This design was run with modified .lib files in place of the original ASAP7 PDK's. Gate delays, capacitances and power were changed (see the excerpt below), so these are not the results of the original ASAP7. The PDK's .lef, .gds and wire RC files are unchanged.

===== src/rtl/mips_muldiv_pkg.sv =====
// mips_muldiv_pkg: shared types and constants for the multiply/divide unit.
//   muldiv_op_t    - op encodings seen on the op port (110/111 reserved)
//   muldiv_state_t - sequencer states
//   MULDIV_WIDTH   - default operand width
package mips_muldiv_pkg;

    localparam int unsigned MULDIV_WIDTH = 32;

    typedef enum logic [2:0] {
        OpMult  = 3'b000,
        OpMultu = 3'b001,
        OpDiv   = 3'b010,
        OpDivu  = 3'b011,
        OpMthi  = 3'b100,
        OpMtlo  = 3'b101
    } muldiv_op_t;

    typedef enum logic [1:0] {
        StIdle,
        StRun,
        StFix
    } muldiv_state_t;

endpackage


===== src/rtl/muldiv_sign_fix.sv =====
// muldiv_sign_fix: combinational conditional two's-complement negate.
//   neg_i  - negate data_i when high, pass through otherwise
//   data_i - input value (Width bits)
//   data_o - result (Width bits)
module muldiv_sign_fix #(
    parameter int unsigned Width = 32
) (
    input  logic             neg_i,
    input  logic [Width-1:0] data_i,
    output logic [Width-1:0] data_o
);

    assign data_o = neg_i ? -data_i : data_i;

endmodule


===== src/rtl/mips_muldiv.sv =====
// mips_muldiv: iterative multiply/divide unit with architectural HI/LO registers.
// One shift-add (multiply) or restoring-divide step per clock over operand magnitudes,
// followed by a single sign-correction/writeback cycle.
//   clk, rst_n    - clock (rising edge), asynchronous active-low reset
//   start, op     - request and operation, sampled only while idle
//   a, b          - rs / rt operands, only needed in the start cycle
//   busy          - operation in flight
//   done          - one-cycle pulse after HI/LO are written
//   div0          - pulses with done on a divide by zero
//   hi, lo        - HI / LO registers
// Build option: define MULDIV_DIV_EN to build the divider; otherwise DIV/DIVU are
// ignored like reserved ops and div0 is tied low.
module mips_muldiv
    import mips_muldiv_pkg::*;
#(
    parameter int unsigned WIDTH = MULDIV_WIDTH
) (
    input  logic             clk,
    input  logic             rst_n,
    input  logic             start,
    input  logic [2:0]       op,
    input  logic [WIDTH-1:0] a,
    input  logic [WIDTH-1:0] b,
    output logic             busy,
    output logic             done,
    output logic             div0,
    output logic [WIDTH-1:0] hi,
    output logic [WIDTH-1:0] lo
);

    localparam int unsigned CntW = $clog2(WIDTH) + 1;

    muldiv_state_t        state_q, state_d;
    logic [CntW-1:0]      cnt_q, cnt_d;
    // Multiply: {partial product, multiplier}. Divide: {remainder, dividend/quotient}.
    logic [2*WIDTH-1:0]   acc_q, acc_d;
    logic [WIDTH-1:0]     opnd_q, opnd_d;   // multiplicand or divisor magnitude
    logic                 neg_q, neg_d;     // operand signs differ on a signed op
    logic [WIDTH-1:0]     hi_q, hi_d, lo_q, lo_d;
    logic                 done_q, done_d;

    logic                 is_mul_op, is_div_op, is_signed;
    logic [WIDTH-1:0]     mag_a, mag_b;
    logic [WIDTH:0]       add_sum;
    logic [2*WIDTH-1:0]   mul_next, prod_fixed;

    assign is_mul_op = (op == OpMult) || (op == OpMultu);
    assign is_signed = (op == OpMult) || (op == OpDiv);

    muldiv_sign_fix #(.Width(WIDTH)) u_mag_a (
        .neg_i  (is_signed & a[WIDTH-1]),
        .data_i (a),
        .data_o (mag_a)
    );

    muldiv_sign_fix #(.Width(WIDTH)) u_mag_b (
        .neg_i  (is_signed & b[WIDTH-1]),
        .data_i (b),
        .data_o (mag_b)
    );

    muldiv_sign_fix #(.Width(2*WIDTH)) u_fix_prod (
        .neg_i  (neg_q),
        .data_i (acc_q),
        .data_o (prod_fixed)
    );

    // Shift-add step: conditionally add multiplicand into the upper half, shift right.
    assign add_sum  = {1'b0, acc_q[2*WIDTH-1:WIDTH]} + {1'b0, opnd_q};
    assign mul_next = acc_q[0] ? {add_sum, acc_q[WIDTH-1:1]}
                               : {1'b0, acc_q[2*WIDTH-1:1]};

`ifdef MULDIV_DIV_EN
    logic                 is_div_q, is_div_d;
    logic                 neg_rem_q, neg_rem_d;   // dividend was negative (signed)
    logic                 dz_q, dz_d;             // divisor was zero
    logic                 div0_q, div0_d;
    logic [WIDTH:0]       div_shift, div_diff;
    logic [2*WIDTH-1:0]   div_next;
    logic [WIDTH-1:0]     quot_fixed, rem_fixed;

    assign is_div_op = (op == OpDiv) || (op == OpDivu);

    // Restoring step: {remainder, next dividend bit} minus divisor; keep if no borrow.
    assign div_shift = acc_q[2*WIDTH-1:WIDTH-1];
    assign div_diff  = div_shift - {1'b0, opnd_q};
    assign div_next  = div_diff[WIDTH] ? {div_shift[WIDTH-1:0], acc_q[WIDTH-2:0], 1'b0}
                                       : {div_diff[WIDTH-1:0], acc_q[WIDTH-2:0], 1'b1};

    // With a zero divisor every step "subtracts", leaving quotient = all ones and
    // remainder = |a|; re-applying the dividend sign to |a| restores a unmodified.
    muldiv_sign_fix #(.Width(WIDTH)) u_fix_quot (
        .neg_i  (neg_q & ~dz_q),
        .data_i (acc_q[WIDTH-1:0]),
        .data_o (quot_fixed)
    );

    muldiv_sign_fix #(.Width(WIDTH)) u_fix_rem (
        .neg_i  (neg_rem_q),
        .data_i (acc_q[2*WIDTH-1:WIDTH]),
        .data_o (rem_fixed)
    );

    assign div0 = div0_q;
`else
    assign is_div_op = 1'b0;
    assign div0      = 1'b0;
`endif

    always_comb begin
        state_d = state_q;
        cnt_d   = cnt_q;
        acc_d   = acc_q;
        opnd_d  = opnd_q;
        neg_d   = neg_q;
        hi_d    = hi_q;
        lo_d    = lo_q;
        done_d  = 1'b0;
`ifdef MULDIV_DIV_EN
        is_div_d  = is_div_q;
        neg_rem_d = neg_rem_q;
        dz_d      = dz_q;
        div0_d    = 1'b0;
`endif
        unique case (state_q)
            StIdle: begin
                if (start) begin
                    if (is_mul_op || is_div_op) begin
                        state_d = StRun;
                        cnt_d   = '0;
                        acc_d   = {{WIDTH{1'b0}}, mag_a};
                        opnd_d  = mag_b;
                        neg_d   = is_signed & (a[WIDTH-1] ^ b[WIDTH-1]);
`ifdef MULDIV_DIV_EN
                        is_div_d  = is_div_op;
                        neg_rem_d = is_signed & a[WIDTH-1];
                        dz_d      = (b == '0);
`endif
                    end else if (op == OpMthi) begin
                        hi_d   = a;
                        done_d = 1'b1;
                    end else if (op == OpMtlo) begin
                        lo_d   = a;
                        done_d = 1'b1;
                    end
                end
            end
            StRun: begin
`ifdef MULDIV_DIV_EN
                acc_d = is_div_q ? div_next : mul_next;
`else
                acc_d = mul_next;
`endif
                cnt_d = cnt_q + 1'b1;
                if (cnt_q == CntW'(WIDTH - 1)) begin
                    state_d = StFix;
                end
            end
            StFix: begin
                state_d = StIdle;
                done_d  = 1'b1;
`ifdef MULDIV_DIV_EN
                if (is_div_q) begin
                    hi_d   = rem_fixed;
                    lo_d   = quot_fixed;
                    div0_d = dz_q;
                end else begin
                    {hi_d, lo_d} = prod_fixed;
                end
`else
                {hi_d, lo_d} = prod_fixed;
`endif
            end
            default: state_d = StIdle;
        endcase
    end

    always_ff @(posedge clk or negedge rst_n) begin
        if (!rst_n) begin
            state_q <= StIdle;
            cnt_q   <= '0;
            acc_q   <= '0;
            opnd_q  <= '0;
            neg_q   <= 1'b0;
            hi_q    <= '0;
            lo_q    <= '0;
            done_q  <= 1'b0;
`ifdef MULDIV_DIV_EN
            is_div_q  <= 1'b0;
            neg_rem_q <= 1'b0;
            dz_q      <= 1'b0;
            div0_q    <= 1'b0;
`endif
        end else begin
            state_q <= state_d;
            cnt_q   <= cnt_d;
            acc_q   <= acc_d;
            opnd_q  <= opnd_d;
            neg_q   <= neg_d;
            hi_q    <= hi_d;
            lo_q    <= lo_d;
            done_q  <= done_d;
`ifdef MULDIV_DIV_EN
            is_div_q  <= is_div_d;
            neg_rem_q <= neg_rem_d;
            dz_q      <= dz_d;
            div0_q    <= div0_d;
`endif
        end
    end

    assign busy = (state_q != StIdle);
    assign done = done_q;
    assign hi   = hi_q;
    assign lo   = lo_q;

endmodule


===== config.mk =====
export PLATFORM = asap7
export DESIGN_NAME = mips_muldiv
export DESIGN_NICKNAME = d
export VERILOG_FILES = /design/src/rtl/mips_muldiv_pkg.sv /design/src/rtl/muldiv_sign_fix.sv /design/src/rtl/mips_muldiv.sv
export SDC_FILE = /design/constraint.sdc
export NUM_CORES = 1
export LEC_CHECK = 0
export BC_NLDM_LIB_FILES = /design/modified/asap7sc7p5t_AO_RVT_FF_nldm_211120.lib /design/modified/asap7sc7p5t_INVBUF_RVT_FF_nldm_220122.lib /design/modified/asap7sc7p5t_OA_RVT_FF_nldm_211120.lib /design/modified/asap7sc7p5t_SIMPLE_RVT_FF_nldm_211120.lib /design/modified/asap7sc7p5t_SEQ_RVT_FF_nldm_220123.lib
export BUFFER_PORTS_ARGS = -buffer_cell BUFx2_ASAP7_75t_R
export CAP_MARGIN = 25
export CORE_MARGIN = 1
export CORE_UTILIZATION = 50
export CORNER = BC
export DETAILED_ROUTE_END_ITERATION = 12
export PLACE_DENSITY_LB_ADDON = 0.25
export SYNTH_ARGS = -nofsm -noshare
export SYNTH_HDL_FRONTEND = slang
export SYNTH_HIERARCHICAL = 1
export SYNTH_MINIMUM_KEEP_SIZE = 0
export SYNTH_SLANG_ARGS = --single-unit

===== constraint.sdc =====
# times in ps, capacitances in fF
create_clock -name clk -period 680 [get_ports clk]
set_clock_uncertainty 5 [all_clocks]
set_input_delay 0 -clock clk [delete_from_list [all_inputs] [get_ports clk]]
set_output_delay 0 -clock clk [all_outputs]
set_load 1 [all_outputs]

===== asap7_excerpts/config.mk =====
# From asap7/config.mk (excerpt)
# The design's config.mk overrides what is set with ?=.
export DONT_USE_CELLS          = *x1p*_ASAP7* *xp*_ASAP7*
export DONT_USE_CELLS          += SDF* ICG*
export MIN_ROUTING_LAYER       ?= M2
export MIN_CLK_ROUTING_LAYER   ?= M4
export MAX_ROUTING_LAYER       ?= M7

===== asap7_excerpts/tech.lef =====
# From asap7/lef/asap7_tech_1x_201209.lef (excerpt)
LAYER M1
  TYPE ROUTING ;
  DIRECTION VERTICAL ;
  PITCH 0.036 ;
  WIDTH 0.018 ;
END M1
LAYER M2
  TYPE ROUTING ;
  DIRECTION HORIZONTAL ;
  WIDTH 0.018 ;
  PITCH 0.045 0.036 ;
END M2
LAYER M3
  TYPE ROUTING ;
  DIRECTION VERTICAL ;
  PITCH 0.036 ;
  WIDTH 0.018 ;
END M3
LAYER M4
  TYPE ROUTING ;
  DIRECTION HORIZONTAL ;
  PITCH 0.048 ;
  WIDTH 0.024 ;
END M4
LAYER M5
  TYPE ROUTING ;
  DIRECTION VERTICAL ;
  PITCH 0.048 ;
  WIDTH 0.024 ;
END M5
LAYER M6
  TYPE ROUTING ;
  DIRECTION HORIZONTAL ;
  PITCH 0.064 ;
  WIDTH 0.032 ;
END M6
LAYER M7
  TYPE ROUTING ;
  DIRECTION VERTICAL ;
  PITCH 0.064 ;
  WIDTH 0.032 ;
  TYPE ROUTING ;
  DIRECTION VERTICAL ;
END M7
# From asap7/lef/asap7sc7p5t_28_R_1x_220121a.lef (excerpt)
SITE asap7sc7p5t
  CLASS CORE ;
  SIZE 0.054 BY 0.270 ;
END asap7sc7p5t

===== asap7_excerpts/setRC.tcl =====
# From asap7/setRC.tcl (excerpt)
# kohm/um and fF/um, for estimates until the routed wires are extracted.
set_layer_rc -layer M2 -resistance 4.62311E-02 -capacitance 1.84542E-01
set_layer_rc -layer M3 -resistance 3.63251E-02 -capacitance 1.53955E-01
set_layer_rc -layer M4 -resistance 2.03083E-02 -capacitance 1.89434E-01
set_layer_rc -layer M5 -resistance 1.93005E-02 -capacitance 1.71593E-01
set_layer_rc -layer M6 -resistance 1.18619E-02 -capacitance 1.76146E-01
set_layer_rc -layer M7 -resistance 1.25311E-02 -capacitance 1.47030E-01
set_wire_rc -signal -resistance 3.23151E-02 -capacitance 1.73323E-01
set_wire_rc -clock -resistance 5.13971E-02 -capacitance 1.44549E-01

===== asap7_excerpts/modified/cells.lib =====
/* Modified .lib (not the original ASAP7 values) */
/* An excerpt, not the whole library; the values are the modified ones that the flow read. It holds,
   for a selection of cell families, the type with the most total area after synthesis (run 1). Some
   cells of the worst setup path after layout (run 1) are included. Some of that path's arcs have
   their delay table, with only the index points near the path's slews and loads. Further tables are
   examples, with their first few index points only. Units and nominal conditions, the same in each
   file, are given once. Other cells, attributes and tables are omitted. */
/* /design/modified/asap7sc7p5t_AO_RVT_FF_nldm_211120.lib (modified) */
library (asap7sc7p5t_AO_RVT_FF_nldm_211120) {
  delay_model : table_lookup;
  capacitive_load_unit (1,ff);
  leakage_power_unit : "1pW";
  time_unit : "1ps";
  voltage_unit : "1V";
  nom_voltage : 0.77;
  lu_table_template (delay_template_7x7_x1) {
    variable_1 : input_net_transition;
    variable_2 : total_output_net_capacitance;
  }
  cell (AO21x1_ASAP7_75t_R) {
    area : 0.08748;
    leakage_power () {
      value : 125.483;
    }
    pin (Y) {
      direction : output;
      function : "(A1 * A2) + (B)";
      max_capacitance : 46.08;
      timing () {
        related_pin : "A1";
        timing_sense : positive_unate;
        timing_type : combinational;
        cell_rise (delay_template_7x7_x1) {
          index_1 ("5, 10");
          index_2 ("0.72, 1.44");
          values ( \
            "15.0127, 17.7822", \
            "16.0817, 18.8557" \
          );
        }
      }
    }
    pin (A1) {
      direction : input;
      capacitance : 0.539407;
      rise_capacitance : 0.539407;
      fall_capacitance : 0.532089;
    }
    pin (A2) {
      direction : input;
      capacitance : 0.551731;
      rise_capacitance : 0.551731;
      fall_capacitance : 0.551581;
    }
    pin (B) {
      direction : input;
      capacitance : 0.551983;
      rise_capacitance : 0.545332;
      fall_capacitance : 0.551983;
    }
  }
}
/* /design/modified/asap7sc7p5t_INVBUF_RVT_FF_nldm_220122.lib (modified) */
library (asap7sc7p5t_INVBUF_RVT_FF_nldm_211120) {
  lu_table_template (delay_template_7x7_x1) {
    variable_1 : input_net_transition;
    variable_2 : total_output_net_capacitance;
  }
  cell (BUFx2_ASAP7_75t_R) {
    area : 0.0729;
    leakage_power () {
      value : 73.062;
    }
    pin (Y) {
      direction : output;
      function : "A";
      max_capacitance : 92.16;
    }
    pin (A) {
      direction : input;
      capacitance : 0.571272;
      rise_capacitance : 0.571272;
      fall_capacitance : 0.570939;
    }
  }
  cell (BUFx3_ASAP7_75t_R) {
    area : 0.08748;
    pin (Y) {
      direction : output;
      function : "A";
      max_capacitance : 92.16;
      timing () {
        related_pin : "A";
        timing_sense : positive_unate;
        timing_type : combinational;
        cell_rise (delay_template_7x7_x1) {
          index_1 ("5, 10, 20, 40");
          index_2 ("11.52, 23.04, 46.08");
          values ( \
            "27.9282, 41.2955, 67.8063", \
            "29.8629, 43.2321, 69.7389", \
            "33.3561, 46.7297, 73.2564", \
            "38.242, 51.5563, 78.0972" \
          );
        }
      }
    }
    pin (A) {
      direction : input;
      capacitance : 0.686578;
      rise_capacitance : 0.686432;
      fall_capacitance : 0.686578;
    }
  }
  cell (INVx1_ASAP7_75t_R) {
    area : 0.04374;
    leakage_power () {
      value : 49.5766;
    }
    pin (Y) {
      direction : output;
      function : "!A";
      max_capacitance : 46.08;
      timing () {
        related_pin : "A";
        timing_sense : negative_unate;
        timing_type : combinational;
        cell_fall (delay_template_7x7_x1) {
          index_1 ("80, 160, 320");
          index_2 ("5.76, 11.52, 23.04");
          values ( \
            "33.4893, 49.8529, 75.3097", \
            "43.0931, 65.2721, 98.3719", \
            "55.4442, 85.1199, 128.893" \
          );
        }
      }
    }
    pin (A) {
      direction : input;
      capacitance : 0.560647;
      rise_capacitance : 0.560616;
      fall_capacitance : 0.560647;
    }
  }
}
/* /design/modified/asap7sc7p5t_OA_RVT_FF_nldm_211120.lib (modified) */
library (asap7sc7p5t_OA_RVT_FF_nldm_211120) {
  lu_table_template (delay_template_7x7_x1) {
    variable_1 : input_net_transition;
    variable_2 : total_output_net_capacitance;
  }
  power_lut_template (power_template_7x7_x1) {
    variable_1 : input_transition_time;
    variable_2 : total_output_net_capacitance;
  }
  cell (OA21x2_ASAP7_75t_R) {
    area : 0.10206;
    leakage_power () {
      value : 181.141;
    }
    pin (Y) {
      direction : output;
      function : "(A1 * B) + (A2 * B)";
      max_capacitance : 92.16;
      timing () {
        related_pin : "A2";
        timing_sense : positive_unate;
        timing_type : combinational;
        cell_rise (delay_template_7x7_x1) {
          index_1 ("10, 20");
          index_2 ("1.44, 2.88");
          values ( \
            "13.2741, 15.3053", \
            "15.455, 17.481" \
          );
        }
      }
      internal_power () {
        related_pin : "B";
        when : "(!A1 * A2)";
        rise_power (power_template_7x7_x1) {
          index_1 ("5, 10");
          index_2 ("1.44, 2.88, 5.76");
          values ( \
            "0.274164, 0.286852, 0.30099", \
            "0.266714, 0.27856, 0.29345" \
          );
        }
      }
    }
    pin (A1) {
      direction : input;
      capacitance : 0.500869;
      rise_capacitance : 0.494197;
      fall_capacitance : 0.500869;
    }
    pin (A2) {
      direction : input;
      capacitance : 0.525277;
      rise_capacitance : 0.525277;
      fall_capacitance : 0.525221;
    }
    pin (B) {
      direction : input;
      capacitance : 0.51542;
      rise_capacitance : 0.51542;
      fall_capacitance : 0.509694;
    }
  }
}
/* /design/modified/asap7sc7p5t_SIMPLE_RVT_FF_nldm_211120.lib (modified) */
library (asap7sc7p5t_SIMPLE_RVT_FF_nldm_250407) {
  lu_table_template (delay_template_7x7) {
    variable_1 : input_net_transition;
    variable_2 : total_output_net_capacitance;
  }
  power_lut_template (power_template_7x7) {
    variable_1 : input_transition_time;
    variable_2 : total_output_net_capacitance;
  }
  cell (AND2x2_ASAP7_75t_R) {
    area : 0.08748;
    cell_leakage_power : 78.595;
    leakage_power () {
      value : 78.595;
    }
    pin (Y) {
      direction : output;
      function : "(A * B)";
      max_capacitance : 92.16;
      timing () {
        related_pin : "A";
        timing_sense : positive_unate;
        timing_type : combinational;
        cell_rise (delay_template_7x7) {
          index_1 ("5, 10, 20");
          index_2 ("1.44, 2.88, 5.76");
          values ( \
            "10.1153, 11.8473, 14.8351", \
            "10.7904, 12.5208, 15.5046", \
            "11.9954, 13.7349, 16.7276" \
          );
        }
      }
    }
    pin (A) {
      direction : input;
      capacitance : 0.565527;
      rise_capacitance : 0.565527;
      fall_capacitance : 0.554236;
    }
    pin (B) {
      direction : input;
      capacitance : 0.577011;
      rise_capacitance : 0.576139;
      fall_capacitance : 0.577011;
    }
  }
  cell (MAJx2_ASAP7_75t_R) {
    area : 0.13122;
    cell_leakage_power : 198.575;
    leakage_power () {
      value : 198.575;
    }
    pin (Y) {
      direction : output;
      function : "(A * B) + (A * C) + (B * C)";
      max_capacitance : 92.16;
      timing () {
        related_pin : "A";
        timing_sense : positive_unate;
        timing_type : combinational;
        cell_rise (delay_template_7x7) {
          index_1 ("5, 10, 20");
          index_2 ("1.44, 2.88, 5.76");
          values ( \
            "21.0997, 24.3641, 29.9486", \
            "22.9335, 26.1929, 31.7637", \
            "26.5611, 29.8107, 35.3686" \
          );
        }
      }
    }
    pin (A) {
      direction : input;
      capacitance : 0.712896;
      rise_capacitance : 0.712896;
      fall_capacitance : 0.712566;
    }
    pin (B) {
      direction : input;
      capacitance : 1.35076;
      rise_capacitance : 1.33882;
      fall_capacitance : 1.35076;
    }
    pin (C) {
      direction : input;
      capacitance : 1.16322;
      rise_capacitance : 1.16047;
      fall_capacitance : 1.16322;
    }
  }
  cell (NAND2x1_ASAP7_75t_R) {
    area : 0.08748;
    cell_leakage_power : 74.4833;
    leakage_power () {
      value : 74.4833;
    }
    pin (Y) {
      direction : output;
      function : "(!A) + (!B)";
      max_capacitance : 46.08;
      timing () {
        related_pin : "B";
        timing_sense : negative_unate;
        timing_type : combinational;
        cell_rise (delay_template_7x7) {
          index_1 ("20, 40");
          index_2 ("0.72, 1.44, 2.88");
          values ( \
            "9.54389, 12.198, 16.4016", \
            "12.6632, 16.1405, 21.659" \
          );
        }
      }
    }
    pin (A) {
      direction : input;
      capacitance : 0.949502;
      rise_capacitance : 0.949502;
      fall_capacitance : 0.919873;
    }
    pin (B) {
      direction : input;
      capacitance : 0.950884;
      rise_capacitance : 0.949467;
      fall_capacitance : 0.950884;
    }
  }
  cell (NOR2x1_ASAP7_75t_R) {
    area : 0.08748;
    cell_leakage_power : 61.4697;
    leakage_power () {
      value : 61.4697;
    }
    pin (Y) {
      direction : output;
      function : "(!A * !B)";
      max_capacitance : 46.08;
      timing () {
        related_pin : "A";
        timing_sense : negative_unate;
        timing_type : combinational;
        cell_rise (delay_template_7x7) {
          index_1 ("5, 10, 20");
          index_2 ("0.72, 1.44");
          values ( \
            "5.69748, 7.28375", \
            "6.72087, 8.35777", \
            "8.03932, 9.99096" \
          );
        }
      }
    }
    pin (A) {
      direction : input;
      capacitance : 1.1657;
      rise_capacitance : 1.12644;
      fall_capacitance : 1.1657;
    }
    pin (B) {
      direction : input;
      capacitance : 1.18148;
      rise_capacitance : 1.18148;
      fall_capacitance : 1.17939;
    }
  }
  cell (OR4x1_ASAP7_75t_R) {
    area : 0.10206;
    cell_leakage_power : 64.1927;
    leakage_power () {
      value : 64.1927;
    }
    pin (Y) {
      direction : output;
      function : "(A) + (B) + (C) + (D)";
      max_capacitance : 46.08;
    }
    pin (A) {
      direction : input;
      capacitance : 0.512405;
      rise_capacitance : 0.512405;
      fall_capacitance : 0.511196;
    }
    pin (B) {
      direction : input;
      capacitance : 0.478643;
      rise_capacitance : 0.469672;
      fall_capacitance : 0.478643;
    }
    pin (C) {
      direction : input;
      capacitance : 0.477621;
      rise_capacitance : 0.467739;
      fall_capacitance : 0.477621;
    }
    pin (D) {
      direction : input;
      capacitance : 0.491746;
      rise_capacitance : 0.481003;
      fall_capacitance : 0.491746;
    }
  }
  cell (OR5x1_ASAP7_75t_R) {
    area : 0.11664;
    pin (Y) {
      direction : output;
      function : "(A) + (B) + (C) + (D) + (E)";
      max_capacitance : 46.08;
      timing () {
        related_pin : "C";
        timing_sense : positive_unate;
        timing_type : combinational;
        cell_fall (delay_template_7x7) {
          index_1 ("80, 160");
          index_2 ("1.44, 2.88, 5.76, 11.52");
          values ( \
            "51.8923, 58.2246, 68.5566, 86.2863", \
            "61.8242, 68.3723, 78.9152, 96.8182" \
          );
        }
      }
    }
    pin (A) {
      direction : input;
      capacitance : 0.442525;
      rise_capacitance : 0.442525;
      fall_capacitance : 0.44104;
    }
    pin (B) {
      direction : input;
      capacitance : 0.407533;
      rise_capacitance : 0.398646;
      fall_capacitance : 0.407533;
    }
    pin (C) {
      direction : input;
      capacitance : 0.40597;
      rise_capacitance : 0.396651;
      fall_capacitance : 0.40597;
    }
    pin (D) {
      direction : input;
      capacitance : 0.406286;
      rise_capacitance : 0.396244;
      fall_capacitance : 0.406286;
    }
    pin (E) {
      direction : input;
      capacitance : 0.438086;
      rise_capacitance : 0.427404;
      fall_capacitance : 0.438086;
    }
  }
  cell (TIEHIx1_ASAP7_75t_R) {
    area : 0.04374;
    cell_leakage_power : 0.596744;
    leakage_power () {
      value : 0.596744;
    }
    pin (H) {
      direction : output;
      function : "1";
    }
  }
  cell (XNOR2x2_ASAP7_75t_R) {
    area : 0.16038;
    pin (Y) {
      direction : output;
      function : "(A * B) + (!A * !B)";
      max_capacitance : 92.16;
      timing () {
        related_pin : "B";
        timing_sense : non_unate;
        timing_type : combinational;
        cell_rise (delay_template_7x7) {
          index_1 ("20, 40");
          index_2 ("1.44, 2.88");
          values ( \
            "21.4564, 23.4494", \
            "24.6259, 26.6209" \
          );
        }
      }
    }
    pin (A) {
      direction : input;
      capacitance : 0.984838;
      rise_capacitance : 0.979005;
      fall_capacitance : 0.984838;
    }
    pin (B) {
      direction : input;
      capacitance : 0.923049;
      rise_capacitance : 0.923049;
      fall_capacitance : 0.835577;
    }
  }
  cell (XOR2x2_ASAP7_75t_R) {
    area : 0.16038;
    cell_leakage_power : 148.257;
    leakage_power () {
      value : 148.257;
    }
    pin (Y) {
      direction : output;
      function : "(A * !B) + (!A * B)";
      max_capacitance : 92.16;
      internal_power () {
        related_pin : "B";
        rise_power (power_template_7x7) {
          index_1 ("5, 10, 20");
          index_2 ("1.44, 2.88, 5.76");
          values ( \
            "0.932017, 0.941751, 0.957811", \
            "0.923192, 0.934893, 0.947601", \
            "0.918193, 0.92917, 0.943405" \
          );
        }
      }
    }
    pin (A) {
      direction : input;
      capacitance : 0.906202;
      rise_capacitance : 0.836034;
      fall_capacitance : 0.906202;
    }
    pin (B) {
      direction : input;
      capacitance : 0.984383;
      rise_capacitance : 0.984383;
      fall_capacitance : 0.978432;
    }
  }
}
/* /design/modified/asap7sc7p5t_SEQ_RVT_FF_nldm_220123.lib (modified) */
library (asap7sc7p5t_SEQ_RVT_FF_nldm_220123) {
  lu_table_template (delay_template_7x7) {
    variable_1 : input_net_transition;
    variable_2 : total_output_net_capacitance;
  }
  power_lut_template (passive_power_template_7x1) {
    variable_1 : input_transition_time;
  }
  cell (DFFASRHQNx1_ASAP7_75t_R) {
    area : 0.37908;
    leakage_power () {
      value : 238.339;
    }
    pin (QN) {
      direction : output;
      function : "IQN";
      max_capacitance : 46.08;
      timing () {
        related_pin : "CLK";
        timing_sense : non_unate;
        timing_type : rising_edge;
        cell_rise (delay_template_7x7) {
          index_1 ("10, 20");
          index_2 ("0.72, 1.44, 2.88");
          values ( \
            "35.7669, 39.0609, 44.4851", \
            "38.2851, 41.5796, 47.0032" \
          );
        }
      }
    }
    pin (CLK) {
      direction : input;
      capacitance : 0.392459;
      rise_capacitance : 0.392459;
      fall_capacitance : 0.392307;
      internal_power () {
        when : "(!D * !RESETN * !SETN * !QN)";
        rise_power (passive_power_template_7x1) {
          index_1 ("5, 10");
          values ( \
            "0.31443, 0.30988" \
          );
        }
      }
    }
    pin (D) {
      direction : input;
      capacitance : 0.486275;
      rise_capacitance : 0.486275;
      fall_capacitance : 0.483999;
    }
    pin (RESETN) {
      direction : input;
      capacitance : 0.626269;
      rise_capacitance : 0.626269;
      fall_capacitance : 0.624236;
    }
    pin (SETN) {
      direction : input;
      capacitance : 0.908279;
      rise_capacitance : 0.906446;
      fall_capacitance : 0.908279;
    }
    ff (IQN,IQNN) {
      clear : "!SETN";
      clocked_on : "CLK";
      next_state : "!D";
      preset : "!RESETN";
    }
  }
}

(results with the modified .lib)
# Word level (Yosys, flattened, before mapping)
# Index checks and enable logic that the tools add are counted.
op_classes:
  add_sub_neg: 5
  eq_ne: 14
  n_mux: 28
  n_bitwise: 4
  n_reduce_logical: 12
ops:
  columns: ["op", "n"]
  rows:
  - ["32-bit two-way mux", 9]
  - ["64-bit two-way mux", 4]
  - ["32-bit one-hot mux with 2 select lines", 2]
  - ["64-bit one-hot mux with 2 select lines", 1]
  - ["32-bit negation", 2]
  - ["64-bit negation", 1]
  - ["32-bit by 32-bit adder with 33-bit output", 1]
  - ["2-bit != test (second input constant)", 7]
  - ["6-bit two-way mux", 2]
  - ["6-bit one-hot mux with 2 select lines", 1]
  - ["3-bit AND reduction", 3]
  - ["6-bit by 1-bit adder with 6-bit output (second input constant)", 1]
  - ["3-bit equality test (second input constant)", 2]
  - ["6-bit by 5-bit equality test with 1-bit output (second input constant)", 1]
  - ["2-bit two-way mux", 3]
  - ["2-bit nonzero test", 3]
  - ["5-bit AND reduction", 1]
  - ["1-bit two-way mux", 4]
  - ["2-bit one-hot mux with 2 select lines", 1]
  - ["4-bit AND reduction", 1]
  - ["1-bit bitwise AND", 3]
  - ["3-bit by 1-bit equality test with 1-bit output (second input constant)", 1]
  - ["3-bit by 2-bit equality test with 1-bit output (second input constant)", 1]
  - ["3-bit zero test", 1]
  - ["other kinds (6)", 7]
word_totals:
  register_bits: 170
  in_bits: 70
  output_inout_bits: 67
  elab_cells: 71

# Longest topological paths before layout
# Gate-level depths: netlist (run 1).
logic_depth:
  ltp_word: 7
  mapped_depth: 11
  depth_no_buf: 10

# Cells and area by module
# Netlist (run 1), hierarchy kept.
modules_own_cells:
  columns: ["mod", "instances", "cells_per_inst", "area_each_um2", "seq_area_each_um2"]
  rows:
  - ["mips_muldiv", 1, 1295, 170.090, 64.444]
  - ["muldiv_sign_fix (u_fix_prod)", 1, 240, 28.066, 0.000]
  - ["muldiv_sign_fix (u_mag_a ...)", 2, 104, 13.297, 0.000]

# Worst setup path after synthesis (run 1)
# No wires, ideal clock.
synth_timing:
  path_kind: "reg2reg"
  from: "register acc_q[0]"
  to: "register hi_q[1] (netlist: hi[1])"
  setup_time_ps: 13.5
  arrival_ps: 329.1
  t_required_ps: 661.5
  path_slack_ps: 332.4
  stages_incl_launch_ff: 12
  n_path_buf: 3
  period_less_slack_ps: 347.6
  cell_sequence: "DFFASRHQNx1 INVx1 BUFx2 BUFx2 OR5x1 OR2x2 BUFx3 OR5x1 OA21x2 XOR2x2 AO21x1 OA21x2"
synth_between:
  elab_chain_cells: 3
synth_lines:
  columns: ["element", "line_no", "rtl"]
  rows:
  - ["start, declared", "mips_muldiv.sv:36", "logic [2*WIDTH-1:0] acc_q, acc_d;"]
  - ["start signal, assigned", "mips_muldiv.sv:182", "acc_q <= '0;"]
  - ["start signal, assigned", "mips_muldiv.sv:197", "acc_q <= acc_d;"]
  - ["64-bit negation", "muldiv_sign_fix.sv:13", "assign data_o = neg_i ? -data_i : data_i;"]
  - ["64-bit two-way mux", "muldiv_sign_fix.sv:13", null]
  - ["net prod_fixed[33]", "mips_muldiv.sv:45", "logic [2*WIDTH-1:0] mul_next, prod_fixed;"]
  - ["32-bit one-hot mux with 2 select lines", "mips_muldiv.sv:125", "unique case (state_q)"]
  - ["end signal, assigned", "mips_muldiv.sv:200", "hi_q <= hi_d;"]
  - ["end, declared", "mips_muldiv.sv:39", "logic [WIDTH-1:0] hi_q, hi_d, lo_q, lo_d;"]
# The timed path passes the listed nets, and every way through them passes these cells.
# A chain may end at the register's enable or synchronous reset.

# Final worst setup path (run 1)
layout_timing:
  from: "register acc_q[0]"
  to: "register hi_q[6] (netlist: hi[6])"
# The elaborated chain is that of the path after synthesis.

# Use of the excerpt's cells after synthesis (run 1)
synth_cells_by_type:
  columns: ["cell_type", "n", "area_um2"]
  rows:
  - ["DFFASRHQNx1", 170, 64.444]
  - ["XOR2x2", 93, 14.915]
  - ["OA21x2", 142, 14.493]
  - ["AO21x1", 161, 14.084]
  - ["NAND2x1", 127, 11.110]
  - ["XNOR2x2", 61, 9.783]
  - ["OR4x1", 87, 8.879]
  - ["BUFx2", 114, 8.311]
  - ["INVx1", 158, 6.911]
  - ["AND2x2", 78, 6.823]
  - ["NOR2x1", 40, 3.499]
  - ["OR5x1", 29, 3.383]
  - ["MAJx2", 22, 2.887]
  - ["BUFx3", 10, 0.875]
  - ["TIEHIx1", 1, 0.044]
  - ["other types (33)", 450, 54.310]
  - ["all cells", 1743, 224.751]

# Slew, load and delay along the final worst setup path (run 1)
# Loads are pin plus wire capacitance. Wire resistance can move a delay away from a plain table lookup.
layout_launch:
  path_kind: "reg2reg"
  launch_clock_arrival_ps: 86.6
layout_path_arcs:
  columns: ["cell_type", "pins", "edge_in_out", "input_wire_delay_ps", "input_transition_ps", "load_fF", "cell_delay_ps"]
  rows:
  - ["DFFASRHQNx1", "CLK -> QN", "rise -> rise", 0.0, 17.8, 0.70, 37.6]
  - ["BUFx3", "A -> Y", "rise -> rise", 0.0, 12.0, 34.15, 49.6]
  - ["INVx1", "A -> Y", "rise -> fall", 4.2, 103.0, 21.60, 75.6]
  - ["OR5x1", "C -> Y", "fall -> fall", 2.2, 124.1, 4.15, 68.1]
  - ["OR4x1", "B -> Y", "fall -> fall", 0.7, 37.8, 6.40, 55.2]
  - ["OR4x1", "B -> Y", "fall -> fall", 2.1, 47.7, 3.54, 48.8]
  - ["NAND2x1", "B -> Y", "fall -> rise", 0.1, 30.0, 0.98, 12.2]
  - ["XNOR2x2", "B -> Y", "rise -> rise", 0.1, 22.7, 0.73, 20.9]
  - ["AO21x1", "A1 -> Y", "rise -> rise", 0.1, 6.4, 0.61, 14.9]
  - ["OA21x2", "A2 -> Y", "rise -> rise", 0.0, 11.5, 0.59, 12.4]
layout_capture:
  arrival_ps: 491.4
  t_required_ps: 747.8
  path_slack_ps: 256.4

(results with the modified .lib)
==> key figures, run 1 <==
Run status
  • Status: finished with violations
  • Failing checks: negative hold slack

STA
  • Worst-Margin Slew: between 200 and 300 ps
  • Min setup slack post-route: approximately 260 ps
  • Tcrit/Tclk final: 0.6230
  • Final hold viol count: 1
  • Fin. max-slew vios: 0
  • Max-slew headroom: 0.1745
  • RSZ-0062 raised after global routing: no
  • Final Hold Slack: -1.247 ps
  • Crit path time final: about 420 ps
  • Max Clock Freq: 2361 MHz
  • Total Neg Setup Slack: 0 ps
  • Final setup viols: 0

Clocking
  • CTS sink cnt: 170
  • Clk buf depth: 2
  • H-Tree Depth: 4
  • Num CTS Buffers: 17
  • Worst-Skew Late Latency: between 80 and 90 ps
  • Clk slew on worst S/H paths: 18 ps
  • TritonCTS clock tree: built
  • CTS Root Cell: BUFx4

Critical path
  • Critical path class: flip-flop to flip-flop
  • Crit. End Element: flip-flop
  • R2R cell count: 9
  • R2r endpoint: hi[6]
  • Buf+Inv Stages, Crit Path: 2
  • CP cell instances: BUFx3, INVx1, OR5x1, OR4x1, OR4x1, NAND2x1, XNOR2x2, AO21x1, OA21x2
  • Critical Path Slowest Stage Cell: INVx1
  • Worst path top cell family by delay: simple AND/OR/NAND/NOR gates
  • Crit-path max FO: 42
  • Crit path from: acc_q[0]
  • R2R setup slack: roughly 260 ps
  • Worst Setup EP: hi[6]
  • CP Launch Type: flip-flop
  • CP peak stage delay: 76 ps
  • Critical Path RT: between 700 and 800 ps
  • Crit path depth: 9
  • Worst r2r src: acc_q[0]
  • CP arrival: a little under 500 ps
  • Most used cell, CP: OR4x1

Power and ir drop
  • VDD IR max: approximately 2.8 mV
  • Gate power share: 0.594
  • Pwr Density: approximately 9600 nW/um2
  • P_leak: between 150 and 200 nW
  • Sequential group share of total power: 0.278
  • Sw Ratio: 0.4107
  • Clock share of power: 0.128
  • Internal power: around 1.5 mW
  • P_sw: slightly above 1 mW

Detailed routing
  • DR pass1 iterations: 4
  • Routed WL: 6252 um
  • Starting DRT DRC Count: around 530
  • DR vias: between 15000 and 20000
  • # DRC: 0
  • WL/cell: 2.585 um
  • Final ANT Viol Nets: 0
  • Via-to-Cell Ratio: between 7 and 8

Yosys
  • Mapped Area: approximately 220 um2
  • YS warnings: 35
  • Register bit total from synthesis: 170
  • Async SR Flop Fraction: 1.000
  • Main synth FF type: DFFASRHQNx1
  • Netlist cell types: 48
  • Cell count after synthesis: about 1700
  • Seq/Total Area, Yosys: 0.2867
  • Syn avg cell area: between 0.1 and 0.15 um2

Placed design
  • Routability cong.: around 0.6
  • I/O Buffers: around 140
  • Pre-CTS WS: 265.4 ps
  • Post-DP HPWL: 4423 um
  • Area after DPL: 236.7 um2
  • Placed insts: just over 2000

Global routing
  • First-pass GRT wire length: approximately 9400 um
  • Vias in the first global route: 16980
  • GRT Overall Usage: 0.1390
  • Grt total ovfl: 0
  • Pin count of the biggest net entering global routing: around 130

Finish
  • P&R area growth vs syn: 17.89%
  • Design Area, Final: approximately 260 um2
  • Most common cell after layout, fill and taps aside: BUFx2
  • Nets: between 2000 and 2500
  • Commonest non-fill, non-tap cells in the layout: BUFx2, DFFASRHQNx1, TIEHIx1
  • Fraction of layout cells with a size suffix above 1: 0.4560
  • Ant. Diodes: 0
  • Final std cells w/o fill: ~2400

Floorplan
  • Die Span X: 23.20 um
  • Initial Util: 0.5042
  • # IOs: approximately 140
  • Core area: around 450 um2
  • Chip height: about 23 um
  • # rows: between 70 and 80
  • DIE AREA: 538.3 um2

Flow run
  • Max cap viols: 0

Hold path
  • Min-delay worst type: input port to asynchronous set/reset pin
[worst min-delay path by stage]
| stage | to | slack, ps | depth (start not counted) |
|---|---|---|---|
| 6_report | acc_q[58] | -1 | 5 |
| 5_1_grt | acc_q[58] | 0.7 | 5 |
| 4_1_cts | acc_q[5] | 0.03 | 8 |
| 3_5_place_dp | opnd_q[26] | 17 | 1 |
| 3_3_place_gp | opnd_q[24] | 18 | 1 |
| 2_1_floorplan | acc_q[0] | -21 | 0 |
[stage by stage]
step | utilization | total power [mW]
after global placement | 0.5310 | 2.117
final | 0.5944 | 2.532
after global routing | 0.5944 | 2.611
after floorplan | - | 1.971
after CTS | 0.5936 | 2.511
after detailed placement | 0.5310 | 2.131
[cell families after synthesis]
logic type | Yosys count | synth area share
and+or+nand+nor | 555 | 0.2310
xor gates and xnor gates | 179 | 0.1294
AOI/OAI and AO/OA | 520 | 0.2608
other | 2 | 0.0003892
buffers and inverters | 294 | 0.07798
DFF | 170 | 0.2867
adders and majority gates | 23 | 0.01375
[area by class of cell]
class | count | area [um2]
Inverter | 161 | 7.086
Clock buffer | 19 | 4.010
Multi-Input combinational cell | 1277 | 142.7
Fill cell | 2286 | 180.8
Tap cell | 156 | 4.549
Clock inverter | 13 | 1.371
Tie cell | 171 | 7.480
Timing Repair Buffer | 452 | 33.32
Sequential cell | 170 | 64.44
[layer usage]
layer  part of all wire  routed length, um  GRT usage
M6                    0                  0          0
M2                 0.35               2161     0.3304
M7                    0                  0          0
M5                0.032                201    0.03294
M4                 0.15                907    0.04180
M3                 0.48               2981     0.2759
[worst register-to-register path: cells and delay by family, from the launching register on]
kind,cells,stage delay (ps)
AND/OR/NAND/NOR,4,189
XOR/XNOR,1,21
AO/OA/AOI/OAI,2,27
flip-flops,1,38
buffers and inverters,2,129
[Yosys cell counts, types with 23 or more instances]
library cell | n | area share
DFFASRHQNx1 | 170 | 0.29
AO21x1 | 161 | 0.063
INVx1 | 158 | 0.031
OA21x2 | 142 | 0.064
NAND2x1 | 127 | 0.049
BUFx2 | 114 | 0.037
XOR2x2 | 93 | 0.066
OR4x1 | 87 | 0.040
AND2x2 | 78 | 0.030
OR3x1 | 73 | 0.028
XNOR2x2 | 61 | 0.044
OR2x2 | 52 | 0.020
AOI21x1 | 47 | 0.024
OA211x2 | 47 | 0.024
NOR2x1 | 40 | 0.016
OAI21x1 | 36 | 0.019
AND3x1 | 29 | 0.011
OR5x1 | 29 | 0.015
AO32x1 | 25 | 0.013
OA31x2 | 24 | 0.023
AND4x1 | 23 | 0.010
[flip-flops by register name (all words and copies together), names as in the netlist]
name,cells
opnd_q,32
done,1
neg_q,1
cnt_q,6
acc_q,64
state_q,2
hi,32
lo,32
[power groups by stage]
stage / Clock (mW) / Sequential (mW) / Combinational, mW
3_3_place_gp: 0 / 0.705 / 1.41
5_1_grt: 0.338 / 0.712 / 1.56
2_1_floorplan: 0 / 0.634 / 1.34
4_1_cts: 0.325 / 0.699 / 1.49
6_report: 0.323 / 0.704 / 1.50
3_5_place_dp: 0 / 0.708 / 1.42
[timing repair]
action,4_1_cts,5_1_grt
resized for setup,0,0
setup buffers,0,0
hold buffers,309,1
endpoints found under the hold margin,175,1
No activity file was read; power rests on OpenSTA's default activity.
==> run 2: changes to the inputs <==
clock period = 440 ps   (was 680 ps; I/O delays follow)
(results with the modified .lib)
==> run 2 against run 1 <==
  * The flow now finishes without violations
  * Count of clock-buffer cells in the layout is the same
  * Worst hold slack gained 3.8 ps
  * Clock power grew 54%
  * Utilization grew 0.092 points
  * Maximum frequency up 12%
==> key figures, run 2 (synthesized netlist as in run 1, its figures left out) <==
Finish
  • Largest register FFs: 64
  • P&R area growth vs syn: 18.07%
  • Biggest register: acc_q
  • Fraction of layout cells with a size suffix above 1: 0.4563
  • Ant. Diodes: 0
  • Final std cells w/o fill: roughly 2400
  • Commonest non-fill, non-tap cells in the layout: BUFx2, DFFASRHQNx1, TIEHIx1
  • Most common cell after layout, fill and taps aside: BUFx2
  • Nets: about 2300

Global routing
  • First-pass GRT wire length: about 9400 um
  • GRT Overall Usage: 0.1387
  • Pin count of the biggest net entering global routing: 70
  • Grt total ovfl: 0
  • Vias in the first global route: around 17000

Floorplan
  • # IOs: between 100 and 150
  • Core area: 445.8 um2
  • Initial Util: 0.5042
  • DIE AREA: 538.3 um2
  • Chip height: between 20 and 25 um
  • Die Span X: around 23 um
  • # rows: 78

STA
  • Final hold viol count: 0
  • Min setup slack post-route: about 63 ps
  • Worst-Margin Slew: about 260 ps
  • Fin. max-slew vios: 0
  • Final setup viols: 0
  • Max Clock Freq: roughly 2700 MHz
  • Total Neg Setup Slack: 0 ps
  • Crit path time final: about 380 ps
  • RSZ-0062 raised after global routing: no
  • Tcrit/Tclk final: 0.8572
  • Max-slew headroom: 0.1882

Flow run
  • Max cap viols: 0

Clocking
  • CTS Root Cell: BUFx4
  • H-Tree Depth: 4
  • Num CTS Buffers: 17
  • Clk slew on worst S/H paths: between 15 and 20 ps
  • Worst-Skew Late Latency: 87 ps
  • Clk buf depth: 2
  • TritonCTS clock tree: built
  • CTS sink cnt: 170

Critical path
  • Critical path class: flip-flop to flip-flop
  • CP arrival: between 400 and 500 ps
  • Critical Path RT: ~500 ps
  • CP Launch Type: flip-flop
  • Crit. End Element: flip-flop
  • Crit-path max FO: 57

Placed design
  • Placed insts: between 2000 and 2500
  • Routability cong.: ~0.64
  • Post-DP HPWL: about 4400 um
  • I/O Buffers: between 100 and 150
  • Pre-CTS WS: around 130 ps

Power and ir drop
  • Gate power share: 0.599
  • Clock share of power: 0.127
  • P_sw: between 1.5 and 2 mW
  • Pwr Density: 14800 nW/um2
  • P_leak: around 180 nW
  • VDD IR max: 5.278 mV
  • Sw Ratio: 0.4130
  • Sequential group share of total power: 0.274
  • Internal power: between 2 and 2.5 mW

Hold path
  • Min-delay worst type: input port to flip-flop

Detailed routing
  • DR vias: just under 20000
  • DR pass1 iterations: 6
  • # DRC: 0
  • WL/cell: around 2.6 um
  • Via-to-Cell Ratio: 7.958
  • Routed WL: 6248 um
  • Final ANT Viol Nets: 0
  • Starting DRT DRC Count: 568

Run status
  • Status: finished, final reports clean
run 2: power groups by stage:
| stage | Sequential (mW) | Combinational [mW] | Clock [mW] |
|---|---|---|---|
| 2_1_floorplan | 0.980 | 2.07 | 0 |
| 3_3_place_gp | 1.08 | 2.22 | 0 |
| 3_5_place_dp | 1.08 | 2.23 | 0 |
| 4_1_cts | 1.07 | 2.33 | 0.501 |
| 5_1_grt | 1.09 | 2.44 | 0.519 |
| 6_report | 1.07 | 2.35 | 0.499 |
run 2: area by class of cell:
type | instances | area, um2
clock buffers | 19 | 4.010
flip-flops and latches | 170 | 64.44
multi-input cells | 1277 | 142.7
inverters | 161 | 7.086
well taps | 156 | 4.549
fillers | 2312 | 180.4
tie cells | 171 | 7.480
repair buffers | 456 | 33.74
clock inverters | 12 | 1.356
run 2: per-layer routing:
metal | wire length [um] | track usage | vias up | share of wire
M1 | - | - | 6898 | -
M2 | 2185 | 0.3346 | 10523 | 0.35
M3 | 2931 | 0.2683 | 1637 | 0.47
M4 | 944 | 0.04483 | 212 | 0.15
M5 | 177 | 0.03031 | 4 | 0.028
M6 | 9 | 0.005884 | 0 | 0.0014
M7 | 0 | 0 | - | 0
run 2: path summary, 6_finish.rpt:
check	depth (start not counted)	to	from	slack (ps)
max	7	lo[7]	state_q[0]	63
min	5	lo[30]	op[0]	3
max reg2reg	7	lo[7]	state_q[0]	63
min reg2reg	1	acc_q[27]	acc_q[28]	29
max in group asynchronous	6	hi[1]	rst_n	355
min in group asynchronous	6	acc_q[46]	rst_n	10
run 2: worst max-delay path, stage by stage (launching register included):
cell and delay [ps]:
DFFASRHQNx1 40, BUFx3 36, NAND2x1 128, AND2x2 22, BUFx2 17, AO21x1 14
BUFx2 18, OA21x2 11
run 2: stage by stage:
step             util  power [mW]  hold WS [ps]  cell area, um2
2_1_floorplan       -       3.046        -20.72           232.1
3_3_place_gp   0.5326       3.295         25.11           237.5
3_5_place_dp   0.5326       3.309         25.23           237.5
4_1_cts        0.5953       3.894        0.2012           265.4
5_1_grt        0.5953       4.043         1.676           265.4
6_report       0.5953       3.927         2.545           265.4
run 2: timing repair:
item / in CTS / in global routing
hold endpoints to repair: 200 / 0
hold buffers: 308 / 0
setup buffers: 0 / 0
==> run 3: changes to the inputs <==
REMOVE_ABC_BUFFERS = 1   (was default)
(results with the modified .lib)
==> run 3 against run 2 <==
  * Maximum frequency increased by 3.0%
  * Critical path type unchanged
  * Register-to-register slack improved by 11 ps
  * Die area unchanged
  * Wire length decreased by 4.2%
  * Combinational power about the same
  * Worst hold slack got worse by 0.074 ps
==> key figures, run 3 (synthesized netlist as in run 1, its figures left out) <==
Critical path
  • CP cell instances: INVx1, NAND2x1, AND2x2, BUFx2, AO21x1, BUFx2, OA21x2, BUFx2
  • Crit-path max FO: 32
  • R2R setup slack: between 70 and 80 ps
  • CP peak stage delay: about 83 ps
  • Buf+Inv Stages, Crit Path: 4
  • Most used cell, CP: BUFx2
  • Critical Path RT: approximately 510 ps
  • Worst r2r src: state_q[1]
  • Critical path class: flip-flop to flip-flop
  • CP Launch Type: flip-flop
  • R2r endpoint: lo[4]
  • R2R cell count: 8
  • CP arrival: around 440 ps
  • Crit. End Element: flip-flop
  • Critical Path Slowest Stage Cell: DFFASRHQNx1
  • Worst path top cell family by delay: simple AND/OR/NAND/NOR gates

Placed design
  • Area after DPL: 237.3 um2
  • Routability cong.: approximately 0.6
  • I/O Buffers: 135
  • Placed insts: 2081
  • Post-DP HPWL: 4193 um
  • Pre-CTS WS: approximately 130 ps

Hold path
  • Worst Hold Depth: 8
  • Hold Path End: acc_q[27]
  • Worst Hold Launch: a[27]
  • Min-delay worst type: input port to flip-flop

Finish
  • Fraction of layout cells with a size suffix above 1: 0.4650
  • Biggest register: acc_q
  • P&R area growth vs syn: 19.78%
  • Most common cell after layout, fill and taps aside: BUFx2
  • Final std cells w/o fill: roughly 2500
  • Ant. Diodes: 0
  • Commonest non-fill, non-tap cells in the layout: BUFx2, DFFASRHQNx1, TIEHIx1
  • Largest register FFs: between 60 and 70
  • Design Area, Final: approximately 270 um2
  • Nets: around 2400

STA
  • Crit path time final: around 370 ps
  • RSZ-0062 raised after global routing: no
  • Final setup viols: 0
  • Min setup slack post-route: 73.78 ps
  • Worst-Margin Slew: ~200 ps
  • Fin. max-slew vios: 0
  • Max-slew headroom: 0.3702
  • Final hold viol count: 0
  • Max Clock Freq: ~2700 MHz
  • Tcrit/Tclk final: 0.8323
  • Total Neg Setup Slack: 0 ps

Floorplan
  • Initial Util: 0.5042
  • DIE AREA: about 540 um2
  • # rows: 78
  • # IOs: approximately 140
  • Die Span X: between 20 and 25 um
  • Chip height: 23.20 um
  • Core area: around 450 um2

Clocking
  • Num CTS Buffers: 17
  • Resize count post-CTS: 0
  • Post-CTS setup buffer count: 0
  • CTS sink cnt: 170
  • CTS Root Cell: BUFx4
  • Clk buf depth: 2
  • Clk slew on worst S/H paths: about 18 ps
  • TritonCTS clock tree: built
  • H-Tree Depth: 4
  • Worst-Skew Late Latency: 92 ps

Detailed routing
  • DR pass1 iterations: 5
  • Via-to-Cell Ratio: between 7 and 8
  • Starting DRT DRC Count: 463
  • # DRC: 0
  • DR vias: between 15000 and 20000
  • Routed WL: approximately 6000 um
  • WL/cell: 2.437 um
  • Final ANT Viol Nets: 0

Power and ir drop
  • Pwr Density: between 10000 and 15000 nW/um2
  • P_leak: between 150 and 200 nW
  • VDD IR max: approximately 5.3 mV

Global routing
  • Pin count of the biggest net entering global routing: 83
  • Vias in the first global route: ~17000
  • First-pass GRT wire length: 9170 um
  • GRT Overall Usage: 0.1332
  • Grt total ovfl: 0

Run status
  • Status: finished, final reports clean

Flow run
  • Max cap viols: 0
==> run 3: repair_timing <==
action / in CTS / in global routing
endpoints found under the hold margin: 161 / 34
hold buffers: 337 / 6
setup endpoints to repair: 0 / 0
==> run 3: per-stage QoR <==
| step | hold WS [ps] | utilization | power (mW) |
|---|---|---|---|
| after floorplan | -20.72 | - | 2.914 |
| after global placement | 14.71 | 0.5324 | 3.263 |
| after detailed placement | 14.59 | 0.5324 | 3.287 |
| after CTS | 0.03452 | 0.6022 | 3.920 |
| after global routing | 0.2021 | 0.6039 | 4.075 |
| final | 2.471 | 0.6039 | 3.949 |
==> run 3: worst max path at each step <==
stage	start	to	slack, ps	cells past startpoint
floorplan	state_q[0]	hi[0]	32	4
global placement	acc_q[33]	acc_q[53]	136	10
detailed placement	acc_q[33]	acc_q[49]	134	10
CTS	state_q[1]	lo[23]	96	8
global route	state_q[1]	lo[4]	74	8
finish	state_q[1]	lo[4]	74	8
==> run 3: worst register-to-register path: cells and delay by family, from the launching register on <==
kind                   cells  stage delay, ps
and+or+nand+nor            2             131
buffers and inverters      4             107
AOI/OAI and AO/OA          2              27
DFF                        1              83
==> run 3: cell type report <==
| type | count | area, um2 |
|---|---|---|
| clock buffers | 20 | 4.330 |
| clock inverters | 12 | 2.216 |
| fillers | 2307 | 176.6 |
| flip-flops and latches | 170 | 64.44 |
| multi-input cells | 1277 | 142.7 |
| inverters | 161 | 7.086 |
| tie cells | 171 | 7.480 |
| repair buffers | 490 | 36.39 |
| well taps | 156 | 4.549 |
==> run 3: layer usage <==
metal / vias to the layer above / wire length (um) / GRT usage
M7: - / 5 / 0.0009419
M6: 2 / 0 / 0
M5: 2 / 161 / 0.02949
M4: 170 / 748 / 0.02553
M3: 1539 / 2959 / 0.2749
M2: 10502 / 2113 / 0.3192
M1: 6965 / - / -
==> run 3: where the power goes <==
| group | switching [mW] | total (mW) | internal, mW |
|---|---|---|---|
| Clock | 0.226 | 0.529 | 0.303 |
| Sequential | 0.271 | 1.07 | 0.796 |
| Combinational | 1.11 | 2.35 | 1.24 |
| Total | 1.61 | 3.95 | 2.34 |
